--- config.mk ---
export PLATFORM = ihp-sg13g2
export DESIGN_NAME = cascade_rom_sequencer_flat
export DESIGN_NICKNAME = d
export VERILOG_FILES = /design/src/rtl/cascade_rom_sequencer_if.sv /design/src/rtl/cascade_rom_sequencer.sv /design/src/flat_wrapper.sv
export SDC_FILE = /design/constraint.sdc
export NUM_CORES = 1
export LEC_CHECK = 0
export ABC_AREA = 1
export BUFFER_PORTS_ARGS = -buffer_cell sg13g2_buf_1
export CAP_MARGIN = 20
export CORE_MARGIN = 30
export CORE_UTILIZATION = 45
export CTS_BUF_LIST = sg13g2_buf_4 sg13g2_buf_8 sg13g2_buf_16
export DETAILED_ROUTE_END_ITERATION = 16
export PLACE_DENSITY = 0.73
export SETUP_SLACK_MARGIN = 0.02
export SLEW_MARGIN = 20
export SYNTH_ARGS = -nofsm -noshare
export SYNTH_HDL_FRONTEND = slang
export SYNTH_SLANG_ARGS = --single-unit
--- constraint.sdc ---
create_clock -name clk_i -period 19.13 [get_ports clk_i]
set_input_delay 1.913 -clock clk_i [delete_from_list [all_inputs] [get_ports clk_i]]
set_output_delay 1.913 -clock clk_i [all_outputs]
set_load 0.1 [all_outputs]
--- src/rtl/cascade_rom_sequencer_if.sv ---
// Bus between the window scheduler, the cascade ROM address sequencer and
// the ROM / weak-classifier evaluator. Signal names carry the direction as
// seen from the sequencer.
interface cascade_rom_sequencer_if #(
    parameter int ADDR_WIDTH      = 15,
    parameter int STAGE_IDX_WIDTH = 5
);
    // Run-time configuration of the stage-threshold table.
    logic                       cfg_we_i;
    logic [STAGE_IDX_WIDTH-1:0] cfg_idx_i;
    logic [ADDR_WIDTH-1:0]      cfg_addr_i;
    logic                       cfg_last_we_i;
    logic [STAGE_IDX_WIDTH-1:0] cfg_last_i;

    // Window scheduler handshake.
    logic                       start_i;
    logic                       break_i;
    logic                       wait_i;
    logic                       next_stage_i;
    logic                       busy_o;
    logic                       done_o;

    // ROM side.
    logic [ADDR_WIDTH-1:0]      rom_addr_o;
    logic                       rom_req_o;
    logic                       rom_val_o;
    logic                       stage_val_o;
    logic                       stage_last_o;
    logic [STAGE_IDX_WIDTH-1:0] stage_idx_o;

    // Sequencer side.
    modport slave (
        input  cfg_we_i, cfg_idx_i, cfg_addr_i, cfg_last_we_i, cfg_last_i,
        input  start_i, break_i, wait_i, next_stage_i,
        output busy_o, done_o,
        output rom_addr_o, rom_req_o, rom_val_o, stage_val_o, stage_last_o, stage_idx_o
    );

    // Scheduler / evaluator side.
    modport master (
        output cfg_we_i, cfg_idx_i, cfg_addr_i, cfg_last_we_i, cfg_last_i,
        output start_i, break_i, wait_i, next_stage_i,
        input  busy_o, done_o,
        input  rom_addr_o, rom_req_o, rom_val_o, stage_val_o, stage_last_o, stage_idx_o
    );
endinterface

--- src/rtl/cascade_rom_sequencer.sv ---
// Address sequencer for the classifier-cascade ROM. Walks one detection
// window through the weak-classifier words of each stage, issues the
// stage-threshold word, then waits for the stage decision. Returns from the
// ROM are tracked through a ROM_LATENCY-deep tag pipeline so the evaluator
// knows whether a word is classifier data or a threshold.
module cascade_rom_sequencer #(
    parameter int ADDR_WIDTH      = 15,
    parameter int STAGE_CNT_MAX   = 32,
    parameter int STAGE_IDX_WIDTH = $clog2(STAGE_CNT_MAX),
    parameter int ROM_LATENCY     = 1
) (
    input  logic                     clk_i,
    input  logic                     rst_i,
    cascade_rom_sequencer_if.slave   bus_if
);

    typedef enum logic [1:0] {
        ST_IDLE,
        ST_RUN,
        ST_DECIDE
    } state_t;

    state_t                     state_q;
    logic [ADDR_WIDTH-1:0]      addr_q;
    logic [STAGE_IDX_WIDTH-1:0] stage_q;
    logic [STAGE_IDX_WIDTH-1:0] last_q;
    logic [ADDR_WIDTH-1:0]      thr_tbl_q [STAGE_CNT_MAX];
    logic [ROM_LATENCY-1:0]     pipe_vld_q;
    logic [ROM_LATENCY-1:0]     pipe_thr_q;
    logic                       thr_seen_q;
    logic                       done_q;

    logic issue;
    logic thr_hit;
    logic ret_vld;
    logic ret_thr;
    logic accept;

    // Issue decision, threshold match and decision acceptance for this cycle.
    always_comb begin
        issue   = (state_q == ST_RUN) && !bus_if.wait_i;
        thr_hit = (addr_q == thr_tbl_q[stage_q]);
        ret_vld = pipe_vld_q[ROM_LATENCY-1];
        ret_thr = pipe_thr_q[ROM_LATENCY-1];
        // A decision only counts once the threshold word has come back.
        accept  = (state_q == ST_DECIDE) && bus_if.next_stage_i &&
                  (thr_seen_q || (ret_vld && ret_thr));
    end

    assign bus_if.busy_o       = (state_q != ST_IDLE);
    assign bus_if.rom_req_o    = issue;
    assign bus_if.rom_addr_o   = addr_q;
    assign bus_if.rom_val_o    = ret_vld && !ret_thr;
    assign bus_if.stage_val_o  = ret_vld && ret_thr;
    assign bus_if.stage_last_o = ret_vld && ret_thr && (stage_q == last_q);
    assign bus_if.stage_idx_o  = stage_q;
    assign bus_if.done_o       = done_q;

    // Sequencer FSM, threshold table, return-tag pipeline and done pulse.
    always_ff @(posedge clk_i or posedge rst_i) begin
        if (rst_i) begin
            state_q    <= ST_IDLE;
            addr_q     <= '0;
            stage_q    <= '0;
            last_q     <= '0;
            pipe_vld_q <= '0;
            pipe_thr_q <= '0;
            thr_seen_q <= 1'b0;
            done_q     <= 1'b0;
            for (int i = 0; i < STAGE_CNT_MAX; i++) begin
                thr_tbl_q[i] <= '0;
            end
        end else begin
            done_q <= 1'b0;

            // Tag pipeline: the oldest entry is what the ROM presents now.
            pipe_vld_q[0] <= issue;
            pipe_thr_q[0] <= issue && thr_hit;
            for (int i = 1; i < ROM_LATENCY; i++) begin
                pipe_vld_q[i] <= pipe_vld_q[i-1];
                pipe_thr_q[i] <= pipe_thr_q[i-1];
            end

            if (bus_if.break_i) begin
                // Abort: in-flight returns are discarded so nothing reaches the evaluator.
                state_q    <= ST_IDLE;
                addr_q     <= '0;
                stage_q    <= '0;
                thr_seen_q <= 1'b0;
                pipe_vld_q <= '0;
            end else begin
                unique case (state_q)
                    ST_IDLE: begin
                        if (bus_if.cfg_we_i) begin
                            thr_tbl_q[bus_if.cfg_idx_i] <= bus_if.cfg_addr_i;
                        end
                        if (bus_if.cfg_last_we_i) begin
                            last_q <= bus_if.cfg_last_i;
                        end
                        if (bus_if.start_i) begin
                            state_q <= ST_RUN;
                            addr_q  <= '0;
                            stage_q <= '0;
                        end
                    end
                    ST_RUN: begin
                        if (issue) begin
                            if (thr_hit) begin
                                // Hold the address on the threshold word while deciding.
                                state_q    <= ST_DECIDE;
                                thr_seen_q <= 1'b0;
                            end else begin
                                addr_q <= addr_q + ADDR_WIDTH'(1);
                            end
                        end
                    end
                    ST_DECIDE: begin
                        if (ret_vld && ret_thr) begin
                            thr_seen_q <= 1'b1;
                        end
                        if (accept) begin
                            thr_seen_q <= 1'b0;
                            if (stage_q == last_q) begin
                                done_q  <= 1'b1;
                                state_q <= ST_IDLE;
                                addr_q  <= '0;
                                stage_q <= '0;
                            end else begin
                                state_q <= ST_RUN;
                                addr_q  <= addr_q + ADDR_WIDTH'(1);
                                stage_q <= stage_q + STAGE_IDX_WIDTH'(1);
                            end
                        end
                    end
                    default: begin
                        state_q <= ST_IDLE;
                    end
                endcase
            end
        end
    end

endmodule

--- src/flat_wrapper.sv ---
// flat-port wrapper written by rule: the top's interface ports become plain ports
module cascade_rom_sequencer_flat 
#(
    parameter int ADDR_WIDTH      = 15,
    parameter int STAGE_CNT_MAX   = 32,
    parameter int STAGE_IDX_WIDTH = $clog2(STAGE_CNT_MAX),
    parameter int ROM_LATENCY     = 1
)
  (clk_i, rst_i, bus_if_cfg_we_i, bus_if_cfg_idx_i, bus_if_cfg_addr_i, bus_if_cfg_last_we_i, bus_if_cfg_last_i, bus_if_start_i, bus_if_break_i, bus_if_wait_i, bus_if_next_stage_i, bus_if_busy_o, bus_if_done_o, bus_if_rom_addr_o, bus_if_rom_req_o, bus_if_rom_val_o, bus_if_stage_val_o, bus_if_stage_last_o, bus_if_stage_idx_o);
  cascade_rom_sequencer_if #(.ADDR_WIDTH(ADDR_WIDTH), .STAGE_IDX_WIDTH(STAGE_IDX_WIDTH)) bus_if_i ();
  input  logic clk_i;
  input  logic rst_i;
  input wire logic [$bits(bus_if_i.cfg_we_i)-1:0] bus_if_cfg_we_i;
  input wire logic [$bits(bus_if_i.cfg_idx_i)-1:0] bus_if_cfg_idx_i;
  input wire logic [$bits(bus_if_i.cfg_addr_i)-1:0] bus_if_cfg_addr_i;
  input wire logic [$bits(bus_if_i.cfg_last_we_i)-1:0] bus_if_cfg_last_we_i;
  input wire logic [$bits(bus_if_i.cfg_last_i)-1:0] bus_if_cfg_last_i;
  input wire logic [$bits(bus_if_i.start_i)-1:0] bus_if_start_i;
  input wire logic [$bits(bus_if_i.break_i)-1:0] bus_if_break_i;
  input wire logic [$bits(bus_if_i.wait_i)-1:0] bus_if_wait_i;
  input wire logic [$bits(bus_if_i.next_stage_i)-1:0] bus_if_next_stage_i;
  output wire logic [$bits(bus_if_i.busy_o)-1:0] bus_if_busy_o;
  output wire logic [$bits(bus_if_i.done_o)-1:0] bus_if_done_o;
  output wire logic [$bits(bus_if_i.rom_addr_o)-1:0] bus_if_rom_addr_o;
  output wire logic [$bits(bus_if_i.rom_req_o)-1:0] bus_if_rom_req_o;
  output wire logic [$bits(bus_if_i.rom_val_o)-1:0] bus_if_rom_val_o;
  output wire logic [$bits(bus_if_i.stage_val_o)-1:0] bus_if_stage_val_o;
  output wire logic [$bits(bus_if_i.stage_last_o)-1:0] bus_if_stage_last_o;
  output wire logic [$bits(bus_if_i.stage_idx_o)-1:0] bus_if_stage_idx_o;
  assign bus_if_i.cfg_we_i = bus_if_cfg_we_i;
  assign bus_if_i.cfg_idx_i = bus_if_cfg_idx_i;
  assign bus_if_i.cfg_addr_i = bus_if_cfg_addr_i;
  assign bus_if_i.cfg_last_we_i = bus_if_cfg_last_we_i;
  assign bus_if_i.cfg_last_i = bus_if_cfg_last_i;
  assign bus_if_i.start_i = bus_if_start_i;
  assign bus_if_i.break_i = bus_if_break_i;
  assign bus_if_i.wait_i = bus_if_wait_i;
  assign bus_if_i.next_stage_i = bus_if_next_stage_i;
  assign bus_if_busy_o = bus_if_i.busy_o;
  assign bus_if_done_o = bus_if_i.done_o;
  assign bus_if_rom_addr_o = bus_if_i.rom_addr_o;
  assign bus_if_rom_req_o = bus_if_i.rom_req_o;
  assign bus_if_rom_val_o = bus_if_i.rom_val_o;
  assign bus_if_stage_val_o = bus_if_i.stage_val_o;
  assign bus_if_stage_last_o = bus_if_i.stage_last_o;
  assign bus_if_stage_idx_o = bus_if_i.stage_idx_o;
  cascade_rom_sequencer #(.ADDR_WIDTH(ADDR_WIDTH), .STAGE_CNT_MAX(STAGE_CNT_MAX), .STAGE_IDX_WIDTH(STAGE_IDX_WIDTH), .ROM_LATENCY(ROM_LATENCY)) u_core (.clk_i(clk_i), .rst_i(rst_i), .bus_if(bus_if_i));
endmodule
==> results of run 1 <==
report_power, final:
part / internal [mW] / switching (mW)
Combinational: 0.0990 / 0.158
Sequential: 1.69 / 0.0588
Clock: 0.615 / 0.320
cells by family (layout without fill, tap and decap cells):
group | after synthesis | after routing | share of synthesized area
buf+inv | 403 | 713 | 0.0802
flops | 511 | 511 | 0.540
compound gates | 702 | 702 | 0.139
xor+xnor | 6 | 6 | 0.00188
mux | 5 | 5 | 0.00196
simple gates | 1385 | 1385 | 0.237
cells in the final DEF (no fill, tap or decap):
master | Yosys | routed
nand3_1 | 202 | 202
nand2_2 | 23 | 23
xnor2_1 | 5 | 5
nor2_1 | 104 | 104
buf_16 | 2 | 81
nor3_1 | 39 | 39
nand2_1 | 853 | 853
inv_4 | 5 | 5
a22oi_1 | 13 | 13
a21o_1 | 9 | 9
inv_8 | 1 | 1
a21oi_2 | 1 | 1
o21ai_1 | 564 | 564
a221oi_1 | 1 | 1
inv_2 | 9 | 9
nand4_1 | 2 | 2
xor2_1 | 1 | 1
nor2b_1 | 13 | 13
inv_1 | 136 | 137
nand2b_1 | 111 | 111
and2_1 | 4 | 4
a21oi_1 | 114 | 114
buf_1 | 121 | 480
mux2_1 | 5 | 5
dfrbpq_1 | 511 | 511
nand3b_1 | 21 | 21
nor2_2 | 13 | 13
final timing paths:
path | startpoint | depth (start not counted) | to | slack [ps]
worst max-delay path | bus_if_wait_i | 4 | bus_if_rom_req_o | 14610
worst min-delay path | u_core.thr_tbl_q[200]$_DFFE_PP0P_ | 2 | u_core.thr_tbl_q[200]$_DFFE_PP0P_ | 280
worst max register to register | u_core.bus_if.stage_idx_o[2]$_DFFE_PP0P_ | 22 | u_core.bus_if.rom_addr_o[11]$_DFFE_PP0P_ | 15660
worst min register to register | u_core.thr_tbl_q[200]$_DFFE_PP0P_ | 2 | u_core.thr_tbl_q[200]$_DFFE_PP0P_ | 280
max in group asynchronous | rst_i | 10 | u_core.bus_if.rom_addr_o[10]$_DFFE_PP0P_ | 15490
min in group asynchronous | rst_i | 3 | u_core.thr_tbl_q[172]$_DFFE_PP0P_ | 2040
tightest hold or removal path, cell delays in order, from the launching register on:
cell,delay [ps]
dfrbpq_1,170
nand2_1,40
o21ai_1,40
cell type report:
cell class | instances | area [um^2]
Multi-Input combinational cell | 2098 | 17600
Clock inverter | 1 | 5.44
Fill cell | 5803 | 51100
Sequential cell | 511 | 25000
Clock buffer | 81 | 3670
Timing Repair Buffer | 480 | 3480
Inverter | 151 | 878
registers in the layout, summed over array words and instances, names as in the netlist:
signal                     count
u_core.thr_tbl_q             480
u_core.pipe_thr_q              1
u_core.pipe_vld_q              1
u_core.last_q                  5
u_core.thr_seen_q              1
u_core.state_q                 2
u_core.bus_if.stage_idx_o      5
u_core.bus_if.rom_addr_o      15
u_core.bus_if.done_o           1
layer usage:
metal,track usage,vias up,wire (um)
Metal1,-,10900,-
Metal2,0.205,10200,48000
Metal3,0.146,600,46100
Metal4,0.00193,0,4300
Metal5,0,-,0
==> run metrics, run 1 <==
cell accounting for the most synthesized area=dfrbpq_1; DRT iter0 DRCs=1234; total design power=2.95 mW; Yosys reg bits=511; Final Slew Violations=0; fin util=0.498; Syn Area/Cell=15.4 um^2; run status=finished with violations; # port buffers=58; Worst EP required=17220 ps; H-tree levels=4; Crit Path Max Fanout=3; Crit. End Element=output port; vias in the first global route=21000; Die X=381 um; Mapped Area=46300 um^2; crit-path cells=buf_1 -> nand2b_1 -> nor2_1 -> buf_1; top_reg_cell synth=dfrbpq_1; Worst Hold Class=reg -> reg; Mapped Nets=3045; Post-Layout Cell Count=3322; DR vias=21600; clock buffer depth=3; # DRC=0; first-pass GRT wire length=148000 um; min Tclk post-route=4520 ps; Via density=6.51; Max IR drop VDD=1.47 mV; slowest CP cell=buf_1; num rows=84; DRT Wirelength=98400 um; # IOs=59; slowest stage delay, CP=380 ps; RSZ-0062 raised after global routing=false; dpl hpwl=74200 um; largest net degree at the start of global routing=17; top cells by area, synth=dfrbpq_1, nand2_1, o21ai_1, nand3_1, a21oi_1; clock sinks=511; design area=50700 um^2; YS warnings=1; top-count cell post-synth=nand2_1; clk slew on worst S/H paths=20 ps; Post-synth top cells=nand2_1, o21ai_1, dfrbpq_1, nand3_1, inv_1; Clock Skew=7.20 ps; TritonCTS Buffers=81; post-synth cell types=30; sequential area share after synthesis=0.540; Final nets=3356; Lkg Pwr=3470 nW; failing checks=max-fanout violations; max cap viols=0; CTS tree=done; top cell type's share of synthesized area=0.540; setup TNS=0 ps; gpl congestion=0.519; Placed Cells=3240; CP Class=in -> out; Worst Path Buf+Inv=2; Post-CTS Hold Fix Bufs=0; Final setup viols=0; max frequency=0.221 GHz; post-route clock period utilization=0.236; Pwr Density=58.2 nW/um^2; Total GRT Usage=0.0868; Cells after Synth=3012; WHS=285 ps; Tapcell Cnt=0; aggregate global routing overflow=0; effective utilization at floorplan=0.455; Final WS setup=14610 ps; Core ar.=102000 um^2; post-CTS setup buffer count=0; clock root cell=buf_16; max-fanout violation count=1; final hold vios=0; Cell Area, Placed=47000 um^2; Clock Latency Late Sink=320 ps; Place WS=14640 ps; antenna cells=0; die area=145000 um^2; Die Ht=381 um; area grow syn2layout=9.33%; share of layout cells above drive strength 1=0.0400; crit path launch type=primary input; Crit path max-delay family=buffers and inverters; initial antenna violation count=0; drt pass-1 iters=5; post-CTS sizing=0; Worst-Margin Slew=655 ps; most frequent CP cell=buf_1; Detail Route Antenna Nets=0; post-detailed-route wirelength per cell=29.6 um; Worst Path Arrival=2610 ps; Slew headroom=0.739
No activity file was read; power rests on OpenSTA's default activity.
==> run 2: changes to the inputs <==
clock period = 4.51 ns   (was 19.13 ns; I/O delays follow)
==> run 2 against run 1 <==
Compared with the run above: the run still ends with max-fanout violations unresolved; sequential share of layout area is essentially flat; worst setup slack got worse by 13000 ps; highest routed layer is now Metal5; via count rose by 0.54%.
==> run metrics, run 2 (same netlist as run 1, synthesis figures left out) <==
CTS tree=done; post-CTS sizing=0; setup TNS=0 ps; Post-CTS Hold Fix Bufs=0; clock buffer depth=3; commonest non-fill, non-tap cells in the layout=nand2_1, o21ai_1, dfrbpq_1; Pwr Density=247 nW/um^2; vias in the first global route=21600; commonest non-fill, non-tap cell in the layout=nand2_1; Place WS=1340 ps; Worst Path Arrival=3500 ps; max frequency=0.302 GHz; footprint of the multi-input gates=17600 um^2; num rows=84; TritonCTS Buffers=81; Crit Path Max Fanout=8; clock sinks=511; gpl congestion=0.517; Die X=381 um; Tapcell Cnt=0; largest net degree at the start of global routing=17; # port buffers=58; Slew headroom=0.726; register area=25000 um^2; run status=finished with violations; Worst Hold Class=reg -> reg; die area=145000 um^2; DR vias=21800; Largest register FFs=480; Total GRT Usage=0.0877; # DRC=0; fin util=0.497; DRT iter0 DRCs=1270; dpl hpwl=75100 um; aggregate global routing overflow=0; failing checks=max-fanout violations; post-route clock period utilization=0.734; fill count=5844; max-fanout violation count=1; effective utilization at floorplan=0.455; clock root cell=buf_16; Max IR drop VDD=9.00 mV; Final nets=3347; Metal4 WL=4120 um; drt pass-1 iters=5; CP Class=reg -> reg; Metal3 WL post-DR=48300 um; DRT Wirelength=99600 um; Via density=6.57; WHS=285 ps; initial antenna violation count=0; share of layout cells above drive strength 1=0.0414; Die Ht=381 um; first-pass GRT wire length=150000 um; area grow syn2layout=9.23%; total design power=12.5 mW; Crit. End Element=flip-flop; RSZ-0062 raised after global routing=false; max cap viols=0; Worst EP required=4700 ps; H-tree levels=4; post-detailed-route wirelength per cell=30.1 um; post-CTS setup buffer count=0; Final setup viols=0; antenna cells=0; crit path launch type=flip-flop; largest register by flop count=u_core.thr_tbl_q; Final Slew Violations=0; Core ar.=102000 um^2; final hold vios=0; Clock Latency Late Sink=320 ps; Final WS setup=1200 ps; # IOs=59; Worst-Margin Slew=687 ps; clk slew on worst S/H paths=20 ps; min Tclk post-route=3310 ps; Metal2 wire length=46800 um; Lkg Pwr=3460 nW; Clock Skew=6.85 ps; Detail Route Antenna Nets=0
==> run 2: worst paths after layout <==
path / startpoint / to / slack (ps) / depth (start not counted)
worst max-delay path: u_core.bus_if.stage_idx_o[2]$_DFFE_PP0P_ / u_core.bus_if.rom_addr_o[7]$_DFFE_PP0P_ / 1200 / 21
worst max register to register: u_core.bus_if.stage_idx_o[2]$_DFFE_PP0P_ / u_core.bus_if.rom_addr_o[7]$_DFFE_PP0P_ / 1200 / 21
min in group asynchronous: rst_i / u_core.thr_tbl_q[432]$_DFFE_PP0P_ / 570 / 3
worst min-delay path: u_core.thr_tbl_q[111]$_DFFE_PP0P_ / u_core.thr_tbl_q[111]$_DFFE_PP0P_ / 280 / 2
max in group asynchronous: rst_i / u_core.thr_tbl_q[329]$_DFFE_PP0P_ / 2780 / 7
worst min register to register: u_core.thr_tbl_q[111]$_DFFE_PP0P_ / u_core.thr_tbl_q[111]$_DFFE_PP0P_ / 280 / 2
==> run 2: layout make-up <==
type / instances / share of cell area
Sequential cell: 511 / 0.495
Multi-Input combinational cell: 2098 / 0.347
Clock buffer: 81 / 0.0726
Timing Repair Buffer: 471 / 0.0678
Inverter: 151 / 0.0175
Clock inverter: 1 / 0.000108
==> run 2: through the flow <==
stage / area (um^2) / std cells
floorplan: 46300 / 3012
global placement: 46900 / 3231
detailed placement: 46900 / 3231
CTS: 50600 / 3313
global route: 50600 / 3313
finish: 50600 / 3313
==> run 2: power by group <==
part           switching [mW]  internal (mW)
combinational           0.672          0.418
clock                    1.35           2.61
sequential              0.258           7.18
total                    2.28           10.2
==> run 2: critical path, cell delays in order, from the launching register on <==
cell,delay (ps)
dfrbpq_1,290
buf_1,210
buf_1,220
buf_1,240
buf_1,210
buf_1,160
o21ai_1,90
a22oi_1,120
nand3_1,170
nand3_1,70
nand2_1,140
xnor2_1,130
nor2_1,60
nand2_1,70
nor2_2,80
nand3_1,110
nand2_2,100
buf_1,170
buf_1,210
buf_1,200
nand2_2,60
o21ai_1,40
==> run 2: per-layer routing <==
layer,up-vias,part of all wire,track usage
Metal2,10300,0.47,0.198
Metal5,-,0.0035,0.000755
Metal4,22,0.041,0.00301
Metal1,10800,-,-
Metal3,579,0.49,0.154
